<file path="config.mk">
export PLATFORM = ihp-sg13g2
export DESIGN_NAME = branch_predictor_flat
export DESIGN_NICKNAME = d
export VERILOG_FILES = /design/src/rtl/branch_pkg.sv /design/src/rtl/branch_predictor_if.sv /design/src/rtl/branch_cond.sv /design/src/rtl/branch_predictor.sv /design/src/flat_wrapper.sv
export SDC_FILE = /design/constraint.sdc
export NUM_CORES = 1
export LEC_CHECK = 0
export ABC_AREA = 1
export BUFFER_PORTS_ARGS = -buffer_cell sg13g2_buf_2
export CAP_MARGIN = 5
export CORE_AREA = 18 18 229 232
export CTS_BUF_LIST = sg13g2_buf_4 sg13g2_buf_8 sg13g2_buf_16
export CTS_CLUSTER_SIZE = 7
export DETAILED_ROUTE_END_ITERATION = 8
export DIE_AREA = 0 0 247 250
export GPL_ROUTABILITY_DRIVEN = 1
export SYNTH_ARGS = -nofsm -noshare
export SYNTH_HDL_FRONTEND = slang
export SYNTH_SLANG_ARGS = --single-unit
</file>
<file path="constraint.sdc">
create_clock -name clk -period 2.75 [get_ports clk]
set_input_delay 0.275 -clock clk [delete_from_list [all_inputs] [get_ports clk]]
set_output_delay 0.275 -clock clk [all_outputs]
set_load 0.03 [all_outputs]
</file>
<file path="src/rtl/branch_pkg.sv">
// Branch unit shared definitions: MIPS branch opcodes, REGIMM rt codes
// and a saturating 32-bit increment used by the statistics counters.
package branch_pkg;

  localparam logic [5:0] OP_REGIMM = 6'h01;
  localparam logic [5:0] OP_BEQ    = 6'h04;
  localparam logic [5:0] OP_BNE    = 6'h05;
  localparam logic [5:0] OP_BLEZ   = 6'h06;
  localparam logic [5:0] OP_BGTZ   = 6'h07;

  localparam logic [4:0] RT_BLTZ = 5'd0;
  localparam logic [4:0] RT_BGEZ = 5'd1;

  function automatic logic [31:0] sat_inc32(input logic [31:0] v);
    return (v == 32'hFFFF_FFFF) ? v : v + 32'd1;
  endfunction

endpackage

</file>
<file path="src/rtl/branch_predictor_if.sv">
// Predictor bundle: IF lookup (pc -> prediction/index), EX resolve
// (carried index/prediction + decode fields -> outcome) and statistics.
interface branch_predictor_if #(
  parameter int ENTRIES = 64
);
  localparam int IDX = $clog2(ENTRIES);

  logic [31:0]    lookup_pc;
  logic           predict_taken;
  logic [IDX-1:0] predict_index;

  logic           resolve_valid;
  logic [IDX-1:0] resolve_index;
  logic           resolve_pred_taken;
  logic [5:0]     opcode;
  logic [4:0]     rt;
  logic           alu_zero;
  logic           alu_neg;

  logic           is_branch;
  logic           take_branch;
  logic           mispredict;
  logic [31:0]    branch_count;
  logic [31:0]    mispredict_count;

  modport master (
    output lookup_pc, resolve_valid, resolve_index,
    output resolve_pred_taken, opcode, rt, alu_zero, alu_neg,
    input  predict_taken, predict_index, is_branch,
    input  take_branch, mispredict, branch_count,
    input  mispredict_count
  );

  modport slave (
    input  lookup_pc, resolve_valid, resolve_index,
    input  resolve_pred_taken, opcode, rt, alu_zero, alu_neg,
    output predict_taken, predict_index, is_branch,
    output take_branch, mispredict, branch_count,
    output mispredict_count
  );

endinterface

</file>
<file path="src/rtl/branch_cond.sv">
// Combinational branch resolution for BEQ/BNE/BLEZ/BGTZ/BLTZ/BGEZ.
// In: opcode_i, rt_i, alu_zero_i, alu_neg_i. Out: is_branch_o, take_branch_o.
module branch_cond
  import branch_pkg::*;
(
  input  logic [5:0] opcode_i,
  input  logic [4:0] rt_i,
  input  logic       alu_zero_i,
  input  logic       alu_neg_i,
  output logic       is_branch_o,
  output logic       take_branch_o
);

  logic regimm;
  assign regimm = (opcode_i == OP_REGIMM);

  always_comb begin
    is_branch_o   = 1'b0;
    take_branch_o = 1'b0;
    unique case (1'b1)
      opcode_i == OP_BEQ: begin
        is_branch_o   = 1'b1;
        take_branch_o = alu_zero_i;
      end
      opcode_i == OP_BNE: begin
        is_branch_o   = 1'b1;
        take_branch_o = !alu_zero_i;
      end
      opcode_i == OP_BLEZ: begin
        is_branch_o   = 1'b1;
        take_branch_o = alu_zero_i | alu_neg_i;
      end
      opcode_i == OP_BGTZ: begin
        is_branch_o   = 1'b1;
        take_branch_o = !alu_zero_i & !alu_neg_i;
      end
      regimm && (rt_i == RT_BLTZ): begin
        is_branch_o   = 1'b1;
        take_branch_o = alu_neg_i;
      end
      regimm && (rt_i == RT_BGEZ): begin
        is_branch_o   = 1'b1;
        take_branch_o = !alu_neg_i;
      end
      default: ;
    endcase
  end

endmodule

</file>
<file path="src/rtl/branch_predictor.sv">
// Counter-table branch predictor (bimodal or gshare) with EX resolution,
// mispredict flag and saturating statistics. Ports: clk, rst, bp (slave).
module branch_predictor
  import branch_pkg::*;
#(
  parameter int ENTRIES  = 64,
  parameter int CTR_BITS = 2,
  parameter int GHR_BITS = 0
) (
  input logic             clk,
  input logic             rst,
  branch_predictor_if.slave bp
);

  localparam int IDX = $clog2(ENTRIES);
  localparam int GW  = (GHR_BITS > 0) ? GHR_BITS : 1;

  localparam logic [CTR_BITS-1:0] CMAX  = '1;
  // Weakly not-taken: all ones below the MSB.
  localparam logic [CTR_BITS-1:0] CINIT = CMAX >> 1;

  logic [CTR_BITS-1:0] ctr_q [ENTRIES];
  logic [GW-1:0]       ghr_q, ghr_d;
  logic [31:0]         bcnt_q, bcnt_d;
  logic [31:0]         mcnt_q, mcnt_d;
  logic [CTR_BITS-1:0] ctr_cur, ctr_d;

  logic           is_br, take;
  logic           upd;
  logic [IDX-1:0] ghr_ext;
  logic [IDX-1:0] base;
  logic [IDX-1:0] pidx;

  branch_cond u_cond (
    .opcode_i      (bp.opcode),
    .rt_i          (bp.rt),
    .alu_zero_i    (bp.alu_zero),
    .alu_neg_i     (bp.alu_neg),
    .is_branch_o   (is_br),
    .take_branch_o (take)
  );

  assign bp.is_branch   = is_br;
  assign bp.take_branch = take;
  assign bp.mispredict  = is_br & bp.resolve_valid &
                          (take != bp.resolve_pred_taken);

  assign upd = bp.resolve_valid & is_br;

  // Lookup: pc word index folded with zero-extended history.
  always_comb begin
    ghr_ext = '0;
    if (GHR_BITS > 0) ghr_ext[GW-1:0] = ghr_q;
  end

  assign base = bp.lookup_pc[IDX+1:2];
  assign pidx = base ^ ghr_ext;

  assign bp.predict_index = pidx;
  assign bp.predict_taken = ctr_q[pidx][CTR_BITS-1];

  // Saturating counter step for the resolved entry.
  always_comb begin
    ctr_cur = ctr_q[bp.resolve_index];
    ctr_d   = ctr_cur;
    if (take) begin
      if (ctr_cur != CMAX) ctr_d = ctr_cur + 1'b1;
    end else begin
      if (ctr_cur != '0) ctr_d = ctr_cur - 1'b1;
    end
  end

  generate
    if (GHR_BITS == 0) begin : g_no_ghr
      assign ghr_d = '0;
    end else if (GHR_BITS == 1) begin : g_ghr1
      assign ghr_d = take;
    end else begin : g_ghrn
      assign ghr_d = {ghr_q[GW-2:0], take};
    end
  endgenerate

  always_comb begin
    bcnt_d = sat_inc32(bcnt_q);
    mcnt_d = bp.mispredict ? sat_inc32(mcnt_q) : mcnt_q;
  end

  always_ff @(posedge clk) begin
    if (rst) begin
      for (int i = 0; i < ENTRIES; i++) ctr_q[i] <= CINIT;
      ghr_q  <= '0;
      bcnt_q <= '0;
      mcnt_q <= '0;
    end else if (upd) begin
      ctr_q[bp.resolve_index] <= ctr_d;
      ghr_q  <= ghr_d;
      bcnt_q <= bcnt_d;
      mcnt_q <= mcnt_d;
    end
  end

  assign bp.branch_count     = bcnt_q;
  assign bp.mispredict_count = mcnt_q;

endmodule

</file>
<file path="src/flat_wrapper.sv">
// flat-port wrapper written by rule: the top's interface ports become plain ports
module branch_predictor_flat import branch_pkg::*;
#(
  parameter int ENTRIES  = 64,
  parameter int CTR_BITS = 2,
  parameter int GHR_BITS = 0
)
  (clk, rst, bp_lookup_pc, bp_resolve_valid, bp_resolve_index, bp_resolve_pred_taken, bp_opcode, bp_rt, bp_alu_zero, bp_alu_neg, bp_predict_taken, bp_predict_index, bp_is_branch, bp_take_branch, bp_mispredict, bp_branch_count, bp_mispredict_count);
  branch_predictor_if #(.ENTRIES(ENTRIES)) bp_i ();
  input logic clk;
  input logic rst;
  input wire logic [$bits(bp_i.lookup_pc)-1:0] bp_lookup_pc;
  input wire logic [$bits(bp_i.resolve_valid)-1:0] bp_resolve_valid;
  input wire logic [$bits(bp_i.resolve_index)-1:0] bp_resolve_index;
  input wire logic [$bits(bp_i.resolve_pred_taken)-1:0] bp_resolve_pred_taken;
  input wire logic [$bits(bp_i.opcode)-1:0] bp_opcode;
  input wire logic [$bits(bp_i.rt)-1:0] bp_rt;
  input wire logic [$bits(bp_i.alu_zero)-1:0] bp_alu_zero;
  input wire logic [$bits(bp_i.alu_neg)-1:0] bp_alu_neg;
  output wire logic [$bits(bp_i.predict_taken)-1:0] bp_predict_taken;
  output wire logic [$bits(bp_i.predict_index)-1:0] bp_predict_index;
  output wire logic [$bits(bp_i.is_branch)-1:0] bp_is_branch;
  output wire logic [$bits(bp_i.take_branch)-1:0] bp_take_branch;
  output wire logic [$bits(bp_i.mispredict)-1:0] bp_mispredict;
  output wire logic [$bits(bp_i.branch_count)-1:0] bp_branch_count;
  output wire logic [$bits(bp_i.mispredict_count)-1:0] bp_mispredict_count;
  assign bp_i.lookup_pc = bp_lookup_pc;
  assign bp_i.resolve_valid = bp_resolve_valid;
  assign bp_i.resolve_index = bp_resolve_index;
  assign bp_i.resolve_pred_taken = bp_resolve_pred_taken;
  assign bp_i.opcode = bp_opcode;
  assign bp_i.rt = bp_rt;
  assign bp_i.alu_zero = bp_alu_zero;
  assign bp_i.alu_neg = bp_alu_neg;
  assign bp_predict_taken = bp_i.predict_taken;
  assign bp_predict_index = bp_i.predict_index;
  assign bp_is_branch = bp_i.is_branch;
  assign bp_take_branch = bp_i.take_branch;
  assign bp_mispredict = bp_i.mispredict;
  assign bp_branch_count = bp_i.branch_count;
  assign bp_mispredict_count = bp_i.mispredict_count;
  branch_predictor #(.ENTRIES(ENTRIES), .CTR_BITS(CTR_BITS), .GHR_BITS(GHR_BITS)) u_core (.clk(clk), .rst(rst), .bp(bp_i));
endmodule
</file>
==> results by group, run 1 <==
Die
  • Tapcell Cnt: 0
  • Core outline area: 44,600 um2
  • Die ar.: 61,800 um2
  • Initial Utilization: 44.1%
  • I/O pin total: 129
  • Chip Height: 250 um
  • Die W: 247 um
  • # rows: 56

Clock tree
  • Maximum clock insertion buffer count: 3
  • Worst-path clk slew: 0.03 ns
  • CTS buffer count: 49
  • # hold bufs at CTS: 0
  • Worst-Skew Late Latency: 0.38 ns
  • CTS sink count: 192
  • H-tree depth: 5
  • TritonCTS clock tree: done
  • Root buffer cell: buf_8

Synthesis
  • Share of the synthesized area in the top cell type: 47.8%
  • Register bit total from synthesis: 192
  • Area leader, netlist: dfrbpq_1
  • Post-synthesis cell count: 1,439
  • Syn avg cell area: 13.7 um2
  • Sequential share of the synthesized area: 47.8%
  • Mapped Area: 19,700 um2
  • Unique cell type count in the Yosys netlist: 31
  • Leading post-synthesis cells by cell area: dfrbpq_1 48%, nor2_1 9.5%, a22oi_1 7.1%
  • Yosys warns: 1

Pwr
  • Pwr Density: 266 nW/um2
  • Maximum VDD drop: 5030 uV
  • Final total power: 6.56 mW
  • Leak: 1350 nW

Global routing
  • Vias in the first global route: 10,300
  • Remaining Overflow, GRT: 0
  • First-pass GRT wire length: 68.4 mm
  • Gr usage total: 9.44%
  • Largest net degree at the start of global routing: 17
  • Antenna violations before repair: 0

Setup path
  • Startpoint Class: register
  • Required time worst endpoint: 3.01 ns
  • Worst Reg2Reg Path Length in Cells: 33
  • Critical Path End Type: register
  • Slowest cell on crit path: dfrbpq_2
  • CP max FO: 3
  • Crit path to: u_core.bp.mispredict_count[7]$_SDFFE_PP0P_
  • Reg2reg start: u_core.bp.mispredict_count[2]$_SDFFE_PP0P_
  • Critical path class: register to register
  • Arr. time, crit path: 3.01 ns
  • CP Launch Point: u_core.bp.mispredict_count[2]$_SDFFE_PP0P_
  • CP peak stage delay: 0.19 ns
  • Critical R2R Capture: u_core.bp.mispredict_count[7]$_SDFFE_PP0P_
  • Worst path most repeated cell: buf_1
  • R2R setup slack: -0.0004 ns

Placed design
  • DPL Wire Length: 33.4 mm
  • Port bufs: 102
  • RePlAce Congestion: 0.498
  • Placed insts: 1,776

STA
  • Setup TNS: -0.000386 ns
  • Final min period: 2.75 ns
  • Final hold vios: 0
  • RSZ-0062 raised after global routing: yes
  • Max-fanout violation count: 1
  • Final Cycle Share: 100%
  • Setup WS post-layout: -0.000386 ns
  • Fmax: 364 MHz
  • Slew margin rel.: 84.1%
  • Final Max Slew Viols: 0
  • Worst-Margin Slew: 0.398 ns
  • Setup-failing EPs final: 1
  • Worst Clk Skew: 0.00780 ns

Cells and area
  • Synthesis-to-finish area growth: 25.5%
  • Area of the multi-input gates: 8640 um2
  • Share of layout cells above drive strength 1: 13.3%
  • Commonest non-fill, non-tap cell in the layout: nor2_1
  • Register area: 9410 um2
  • Antenna diodes: 0
  • Filler Cells Inserted: 2,577
  • Number of nets in the layout: 1,963
  • Post-Layout Cell Count: 1,906
  • Most frequent cells in the layout: 249 x nor2_1, 224 x inv_1, 192 x tiehi, 187 x dfrbpq_1, 164 x nand2_1

Run
  • MaxCap Viol Count: 0

Routing
  • Pre-Repair DR Iteration Count: 5
  • WL final: 45.8 mm
  • Antenna Nets Post-Route: 0
  • Total number of vias: 10,700
  • WL/cell: 24.0 um
  • DR iter-0 viols: 612
  • Remaining DRCs: 0
  • Via/cell ratio: 5.61

Run status
  • Status: finished with violations
  • Violated checks: fanout limit, setup timing

Worst hold path
  • Hold Path Class: input port to register
[cell type report]
class / instances / share of cell area [%]
Clock buffer: 49 / 6.09
Inverter: 225 / 4.97
Multi-Input combinational cell: 950 / 35.0
Sequential cell: 192 / 38.1
Tie cell: 192 / 5.64
Timing Repair Buffer: 298 / 10.2
[synthesized netlist by cell type]
library cell and instances:
buf_2 6, xor2_1 4, nor2b_1 15, dfrbpq_1 192
nand2_2 7, a221oi_1 2, nor3_2 9, a22oi_1 129
and2_1 14, xnor2_1 22, buf_4 4, nand3_1 68
nand4_1 19, nor2_1 258, tiehi 1, and3_1 5
nand3b_1 2, o21ai_1 82, mux2_1 10, or2_1 1
and4_1 1, nor4_1 7, nand2b_1 25, nor2b_2 5
buf_1 60, nor3_1 18, buf_8 1, nand2_1 180
inv_1 225, nor2_2 2, a21oi_1 65
[flip-flops by register name (all words and copies together), names as in the netlist]
register and flops:
u_core.bp.mispredict_count 32, u_core.ctr_q 128, u_core.bp.branch_count 32
[critical path, delay by kind of cell, from the launching register on]
kind                   cells  cell delay (ns)
AOI/OAI and AO/OA          1             0.07
DFF                        1             0.19
and+or+nand+nor            7             0.66
buffers and inverters     25             1.68
[power by group]
group,switching [mW],total (mW),internal (mW)
logic,0.204,0.291,0.0871
clock network,0.879,2.61,1.73
registers,0.00549,3.66,3.66
total,1.09,6.56,5.47
[logic make-up after synthesis]
logic type,after synthesis,synth area share (%)
flops,192,47.8
xor+xnor,26,1.92
compound gates,278,14.0
other cells,1,0.0369
simple gates,636,26.2
buf+inv,296,9.13
mux,10,0.922
[per-stage QoR]
stage	setup slack [ns]	util, %	hold WS, ns	cell area (um2)
3_5_place_dp	0.0234	50.0	0.284	22300
6_report	-0.000386	55.4	0.137	24700
2_1_floorplan	0.210	-	0.268	21100
4_1_cts	0.0109	53.7	0.103	23900
3_3_place_gp	0.0855	50.0	0.285	22300
5_1_grt	-0.211	55.4	0.107	24700
[metal layers]
layer   wire (um)  global-route usage [%]  up-vias
Metal2      22900                    22.9     4755
Metal4       2620                   0.465        5
Metal1          -                       -     5576
Metal3      20200                    15.3      355
Metal5         48                       0        -
[worst min path at each step]
stage                                                              to                              start  slack (ns)  cells past startpoint
after floorplan                     u_core.ctr_q[56][1]$_SDFFCE_PN0P_  u_core.ctr_q[56][1]$_SDFFCE_PN0P_        0.27                      2
after global placement              u_core.ctr_q[55][1]$_SDFFCE_PN0P_  u_core.ctr_q[55][1]$_SDFFCE_PN0P_        0.28                      2
after detailed placement            u_core.ctr_q[56][1]$_SDFFCE_PN0P_  u_core.ctr_q[56][1]$_SDFFCE_PN0P_        0.28                      2
after CTS                 u_core.bp.mispredict_count[31]$_SDFFE_PP0P_                                rst        0.10                      2
after global routing      u_core.bp.mispredict_count[24]$_SDFFE_PP0P_                                rst        0.11                      2
final                     u_core.bp.mispredict_count[25]$_SDFFE_PP0P_                                rst        0.14                      2
[what timing repair did]
item | 4_1_cts | 5_1_grt
cloned | 0 | 0
setup buffers | 17 | 73
resized for setup | 1 | 70
pin swaps | 1 | 27
endpoints found under the setup margin | 1 | 63
No activity file was read; power rests on OpenSTA's default activity.
==> run 2: changes to the inputs <==
- CORE_AREA: 18 18 229 232 -> 18 18 167 318
- DIE_AREA: 0 0 247 250 -> 0 0 185 336
==> results by group, run 2 (synthesized netlist as in run 1, its figures left out) <==
Routing
  • Pre-Repair DR Iteration Count: 5 (unchanged)
  • Antenna Nets Post-Route: 0 (unchanged)
  • Total number of vias: 10,500 (-1.8%)
  • Via/cell ratio: 5.67 (+1.1%)
  • Remaining DRCs: 0 (unchanged)
  • WL/cell: 24.4 um (+1.4%)
  • WL final: 45.1 mm (-1.5%)
  • DR iter-0 viols: 710 (+16%)

Setup path
  • Required time worst endpoint: 2.93 ns (-0.08 ns)
  • Worst path most repeated cell: nor2b_2
  • Slowest cell on crit path: dfrbpq_2
  • Worst path depth: 23 (-30%)
  • Critical path class: register to register
  • Critical R2R Capture: u_core.bp.mispredict_count[21]$_SDFFE_PP0P_
  • Startpoint Class: register
  • Buffer and inverter count on the worst path: 3 (-88%)
  • Crit-path cells: nand3_1 > nor2_2 > nand2_2 > nor2b_2 > nand3_1 > nor2b_2 > nand2_2 > nor2b_2 > nand3_1 > nor3_2 > nand3_1 > nor2b_2 > nand2_2 > nor2b_2 > nand4_1 > buf_2 > nor3_2 > nand4_1 > buf_4 > buf_2 > nand2b_1 > nor2b_1 > nor2_1
  • Worst Reg2Reg Path Length in Cells: 23 (-30%)
  • Arr. time, crit path: 2.84 ns (-0.17 ns)
  • CP peak stage delay: 0.19 ns (about the same)
  • Reg2reg start: u_core.bp.mispredict_count[0]$_SDFFE_PP0P_
  • CP Launch Point: u_core.bp.mispredict_count[0]$_SDFFE_PP0P_
  • R2R setup slack: 0.08 ns (+0.08 ns)
  • CP max FO: 7 (+4)
  • Delay-heaviest family, CP: simple AND/OR/NAND/NOR gates
  • Critical Path End Type: register

Global routing
  • Largest net degree at the start of global routing: 17 (unchanged)
  • Antenna violations before repair: 0 (unchanged)
  • Gr usage total: 9.72% (+0.28 points)
  • Remaining Overflow, GRT: 0 (unchanged)
  • Vias in the first global route: 10,300 (+0.029%)
  • First-pass GRT wire length: 69.4 mm (+1.4%)

Die
  • Die ar.: 62,200 um2 (+0.66%)
  • Tapcell Cnt: 0 (unchanged)
  • I/O pin total: 129 (unchanged)
  • Die W: 185 um (-25%)
  • # rows: 79 (+41%)
  • Core outline area: 44,300 um2 (-0.70%)
  • Initial Utilization: 44.5% (+0.31 points)
  • Chip Height: 336 um (+34%)

Cells and area
  • Register area: 9410 um2 (about the same)
  • Area of the multi-input gates: 8500 um2 (-1.6%)
  • Synthesis-to-finish area growth: 26.2%
  • Share of layout cells above drive strength 1: 11.3% (-2.0 points)
  • Final instance area: 24,800 um2 (+0.56%)
  • Filler Cells Inserted: 2,492 (-3.3%)
  • Largest Register: u_core.ctr_q
  • Post-Layout Cell Count: 1,851 (-2.9%)
  • Antenna diodes: 0 (unchanged)
  • Number of nets in the layout: 1,908 (-2.8%)
  • Max reg flops: 128 (unchanged)
  • Commonest non-fill, non-tap cell in the layout: nor2_1
  • Most frequent cells in the layout: 257 x nor2_1, 224 x inv_1, 192 x tiehi, 190 x dfrbpq_1, 178 x nand2_1

Worst hold path
  • Cells on Worst Hold Path: 2 (unchanged)
  • HP Start: u_core.ctr_q[50][1]$_SDFFCE_PN0P_
  • Hold Path Class: register to register
  • WHS Endpoint: u_core.ctr_q[50][1]$_SDFFCE_PN0P_

STA
  • Fmax: 375 MHz (+3.1%)
  • RSZ-0062 raised after global routing: yes
  • Final Max Slew Viols: 0 (unchanged)
  • Final min period: 2.67 ns (-0.0833 ns)
  • Setup WS post-layout: 0.0829 ns (+0.0833 ns)
  • Final hold vios: 0 (unchanged)
  • Setup TNS: 0 ns (+0.000386 ns)
  • Worst Clk Skew: 0.0151 ns (+0.00729 ns)
  • Hold_ws: 0.293 ns (+0.156 ns)
  • Setup-failing EPs final: 0 (-1)
  • Max-fanout violation count: 1 (unchanged)
  • Final Cycle Share: 97.0% (-3.0 points)
  • Worst-Margin Slew: 0.399 ns (+0.00111 ns)
  • Slew margin rel.: 84.1% (about the same)

Clock tree
  • Worst-Skew Late Latency: 0.30 ns (-0.08 ns)
  • Maximum clock insertion buffer count: 3 (unchanged)
  • Root buffer cell: buf_16
  • # hold bufs at CTS: 0 (unchanged)
  • TritonCTS clock tree: done
  • Worst-path clk slew: 0.02 ns (about the same)
  • CTS sink count: 192 (unchanged)
  • CTS buffer count: 49 (unchanged)
  • H-tree depth: 5 (unchanged)

Run status
  • Violated checks: fanout limit
  • Status: finished with violations

Pwr
  • Maximum VDD drop: 5730 uV (+14%)
  • Pwr Density: 304 nW/um2 (+14%)
  • Leak: 1350 nW (-0.23%)

Placed design
  • RePlAce Congestion: 0.560 (+13%)
  • DP Worst Slack: 0.0750 ns (+0.0516 ns)
  • Placed insts: 1,776 (unchanged)
  • Post-DP Area: 22,300 um2 (+0.12%)
  • Port bufs: 102 (unchanged)
  • DPL Wire Length: 34.1 mm (+2.2%)

Run
  • MaxCap Viol Count: 0 (unchanged)
## run 2: cell count changes in the layout (fill, tap and decap cells not counted), sizes merged
cell / change
buf: -55
## run 2: timing repair
item,in CTS,in global routing
setup endpoints to repair,0,60
resized for setup,0,16
setup buffers,0,26
## run 2: layer usage
| metal | vias up | GRT usage, % | wire (um) |
|---|---|---|---|
| Metal2 | 4742 | 23.8 | 22900 |
| Metal5 | - | 0 | 0 |
| Metal4 | 0 | 0.666 | 2250 |
| Metal3 | 287 | 15.3 | 19900 |
| Metal1 | 5466 | - | - |
## run 2: worst max path at each step
stage	endpoint	slack, ns
after floorplan	u_core.bp.mispredict_count[4]$_SDFFE_PP0P_	0.21
after detailed placement	u_core.bp.mispredict_count[24]$_SDFFE_PP0P_	0.07
after CTS	u_core.bp.mispredict_count[23]$_SDFFE_PP0P_	0.04
final	u_core.bp.mispredict_count[21]$_SDFFE_PP0P_	0.08
after global placement	u_core.bp.mispredict_count[23]$_SDFFE_PP0P_	0.12
after global routing	u_core.bp.mispredict_count[13]$_SDFFE_PP0P_	-0.08
## run 2: power by group
part           switching, mW  internal [mW]  total [mW]
clock network           1.02           2.58        3.60
logic                  0.199         0.0852       0.285
registers            0.00582           3.66        3.67
## run 2: final cells by class
class,count,area share (%)
Sequential cell,192,37.9
Multi-Input combinational cell,950,34.2
Clock buffer,49,8.95
Timing Repair Buffer,243,8.38
Tie cell,192,5.61
Inverter,225,4.94
## run 2: worst register-to-register path, delay by kind of cell, from the launching register on
kind	cells	stage delay, ns
DFF	1	0.19
buffers and inverters	3	0.35
and+or+nand+nor	20	1.98
## run 2: metrics by stage
stage	util [%]	power, mW
finish	56.1	7.55
detailed placement	50.4	3.97
global route	56.1	7.75
floorplan	-	3.88
global placement	50.4	3.97
CTS	55.5	7.58
==> run 3: changes to the inputs <==
- CORE_AREA: 18 18 167 318 -> 22 22 171 322
- DIE_AREA: 0 0 185 336 -> 0 0 193 344
- REMOVE_ABC_BUFFERS: unset -> 1
==> results by group, run 3 (synthesized netlist as in run 1, its figures left out) <==
Worst hold path
  • HP Start: u_core.ctr_q[55][1]$_SDFFCE_PN0P_
  • Cells on Worst Hold Path: 2 (unchanged)
  • WHS Endpoint: u_core.ctr_q[55][1]$_SDFFCE_PN0P_
  • Hold Path Class: register to register

Cells and area
  • Max reg flops: 128 (unchanged)
  • Post-Layout Cell Count: 1,845 (-0.32%)
  • Share of layout cells above drive strength 1: 11.1% (-0.29 points)
  • Antenna diodes: 0 (unchanged)
  • Synthesis-to-finish area growth: 25.7%
  • Final instance area: 24,800 um2 (-0.34%)
  • Largest Register: u_core.ctr_q
  • Number of nets in the layout: 1,902 (-0.31%)
  • Commonest non-fill, non-tap cell in the layout: nor2_1
  • Most frequent cells in the layout: 257 x nor2_1, 224 x inv_1, 192 x tiehi, 189 x dfrbpq_1, 178 x nand2_1

Global routing
  • Remaining Overflow, GRT: 0 (unchanged)
  • Gr usage total: 9.28% (-0.44 points)
  • Vias in the first global route: 10,300 (-0.058%)
  • Antenna violations before repair: 0 (unchanged)
  • Largest net degree at the start of global routing: 17 (unchanged)
  • First-pass GRT wire length: 69.9 mm (+0.85%)

Clock tree
  • CTS buffer count: 49 (unchanged)
  • Worst-Skew Late Latency: 0.29 ns (about the same)
  • Worst-path clk slew: 0.02 ns (about the same)
  • Maximum clock insertion buffer count: 3 (unchanged)
  • CTS sink count: 192 (unchanged)
  • TritonCTS clock tree: done
  • H-tree depth: 5 (unchanged)
  • Root buffer cell: buf_16

Setup path
  • Delay-heaviest family, CP: simple AND/OR/NAND/NOR gates
  • Critical Path End Type: register
  • Worst path most repeated cell: nand2_2
  • R2R setup slack: 0.11 ns (+0.03 ns)
  • Critical path class: register to register
  • Critical R2R Capture: u_core.bp.mispredict_count[29]$_SDFFE_PP0P_
  • CP peak stage delay: 0.19 ns (about the same)
  • Arr. time, crit path: 2.81 ns (-0.03 ns)
  • Crit-path cells: nand3_1 > nor2_2 > nand2_2 > nor2b_2 > nand3_1 > nor2b_2 > nand2_2 > nor2b_2 > nand3_1 > nor3_2 > nand3_1 > nor2b_2 > nand2_2 > nor2b_2 > nand4_1 > buf_2 > nor2_2 > nand3_1 > buf_4 > nor3_2 > nand2_2 > nand2_2 > nand2_2 > nor2_2
  • Worst Reg2Reg Path Length in Cells: 24 (+4.3%)
  • Startpoint Class: register
  • Slowest cell on crit path: dfrbpq_2
  • Buffer and inverter count on the worst path: 2 (-1)
  • CP max FO: 4 (-3)
  • Required time worst endpoint: 2.92 ns (about the same)
  • Reg2reg start: u_core.bp.mispredict_count[2]$_SDFFE_PP0P_

Routing
  • WL final: 46.1 mm (+2.2%)
  • Total number of vias: 10,500 (+0.34%)
  • Remaining DRCs: 0 (unchanged)
  • Via/cell ratio: 5.71 (+0.67%)
  • DR iter-0 viols: 620 (-13%)
  • Pre-Repair DR Iteration Count: 5 (unchanged)
  • Antenna Nets Post-Route: 0 (unchanged)
  • WL/cell: 25.0 um (+2.6%)

STA
  • Max-fanout violation count: 1 (unchanged)
  • Fmax: 379 MHz (+1.2%)
  • Worst Clk Skew: 0.00678 ns (-0.00830 ns)
  • Final hold vios: 0 (unchanged)
  • Setup-failing EPs final: 0 (unchanged)
  • Slew margin rel.: 78.2% (-5.9 points)
  • Worst-Margin Slew: 0.547 ns (+0.148 ns)
  • Setup TNS: 0 ns (unchanged)
  • RSZ-0062 raised after global routing: yes
  • Final Max Slew Viols: 0 (unchanged)
  • Final min period: 2.64 ns (-0.0318 ns)
  • Final Cycle Share: 95.8% (-1.2 points)

Die
  • Chip Height: 344 um (+2.4%)
  • Die ar.: 66,400 um2 (+6.8%)
  • Die W: 193 um (+4.3%)
  • # rows: 79 (unchanged)
  • Core outline area: 44,400 um2 (+0.32%)
  • Tapcell Cnt: 0 (unchanged)
  • I/O pin total: 129 (unchanged)
  • Initial Utilization: 44.3% (-0.14 points)

Pwr
  • Clk pwr share: 47.5% (about the same)
  • Sw frac: 16.1% (-0.11 points)
  • Leak: 1360 nW (+0.60%)
  • Final total power: 7.54 mW (-0.12%)
  • Maximum VDD drop: 9600 uV (+68%)
  • Sequential share of power: 48.7% (about the same)
  • Pwr Density: 305 nW/um2 (+0.22%)
  • Psw: 1.21 mW (-0.78%)
  • Combinational share of power: 3.8% (about the same)
  • Pint: 6.33 mW (about the same)

Run status
  • Status: finished with violations
  • Violated checks: fanout limit

Placed design
  • Post-DP Area: 22,300 um2 (-0.19%)
  • Placed insts: 1,775 (-0.056%)
  • Port bufs: 102 (unchanged)
  • DPL Wire Length: 34.9 mm (+2.4%)
  • RePlAce Congestion: 0.530 (-5.4%)

Run
  • MaxCap Viol Count: 0 (unchanged)
==> run 3: how the worst max path moves through the flow <==
stage                                                     startpoint                                          end  depth (start not counted)
final                     u_core.bp.mispredict_count[2]$_SDFFE_PP0P_  u_core.bp.mispredict_count[29]$_SDFFE_PP0P_                         24
after global routing      u_core.bp.mispredict_count[2]$_SDFFE_PP0P_  u_core.bp.mispredict_count[29]$_SDFFE_PP0P_                         24
after CTS                 u_core.bp.mispredict_count[0]$_SDFFE_PP0P_  u_core.bp.mispredict_count[24]$_SDFFE_PP0P_                         22
after detailed placement  u_core.bp.mispredict_count[0]$_SDFFE_PP0P_  u_core.bp.mispredict_count[21]$_SDFFE_PP0P_                         22
after global placement    u_core.bp.mispredict_count[0]$_SDFFE_PP0P_  u_core.bp.mispredict_count[21]$_SDFFE_PP0P_                         22
after floorplan           u_core.bp.mispredict_count[1]$_SDFFE_PP0P_   u_core.bp.mispredict_count[3]$_SDFFE_PP0P_                         21
==> run 3: timing repair <==
action                     CTS  global route
hold buffers                 0             0
setup buffers                0            21
gates resized for setup      0            23
hold endpoints to repair     0             0
setup endpoints to repair    0            59
==> run 3: cell type report <==
class,count,area [um2]
Fill cell,2506,19700
Sequential cell,192,9410
Multi-Input combinational cell,950,8500
Clock buffer,49,2220
Timing Repair Buffer,237,1990
Tie cell,192,1390
Inverter,225,1230
==> run 3: tightest hold or removal path: stages, from the launching register on <==
cell and delay, ns:
dfrbpq_1 0.17, nand2_1 0.04, o21ai_1 0.04
==> run 3: power by group through the flow <==
stage / Sequential, mW / Clock [mW] / Combinational [mW]
finish: 3.67 / 3.59 / 0.286
global route: 3.67 / 3.73 / 0.319
CTS: 3.67 / 3.62 / 0.279
detailed placement: 3.69 / 0 / 0.278
global placement: 3.69 / 0 / 0.273
floorplan: 3.70 / 0 / 0.150
==> run 3: per-stage QoR <==
stage / hold slack (ns) / setup WS (ns) / utilization [%]
2_1_floorplan: 0.267 / -0.815 / -
3_3_place_gp: 0.284 / 0.0877 / 50.2
3_5_place_dp: 0.286 / 0.0207 / 50.2
4_1_cts: 0.293 / 0.00378 / 55.2
5_1_grt: 0.314 / -0.113 / 55.7
6_report: 0.293 / 0.115 / 55.7
==> run 3: metal layers <==
metal   global-route usage [%]  up-vias  wire length [um]
Metal2                    23.8     4698             24300
Metal4                   0.303        4              2380
Metal5                       0        -                 8
Metal3                    14.1      363             19400
Metal1                       -     5466                 -
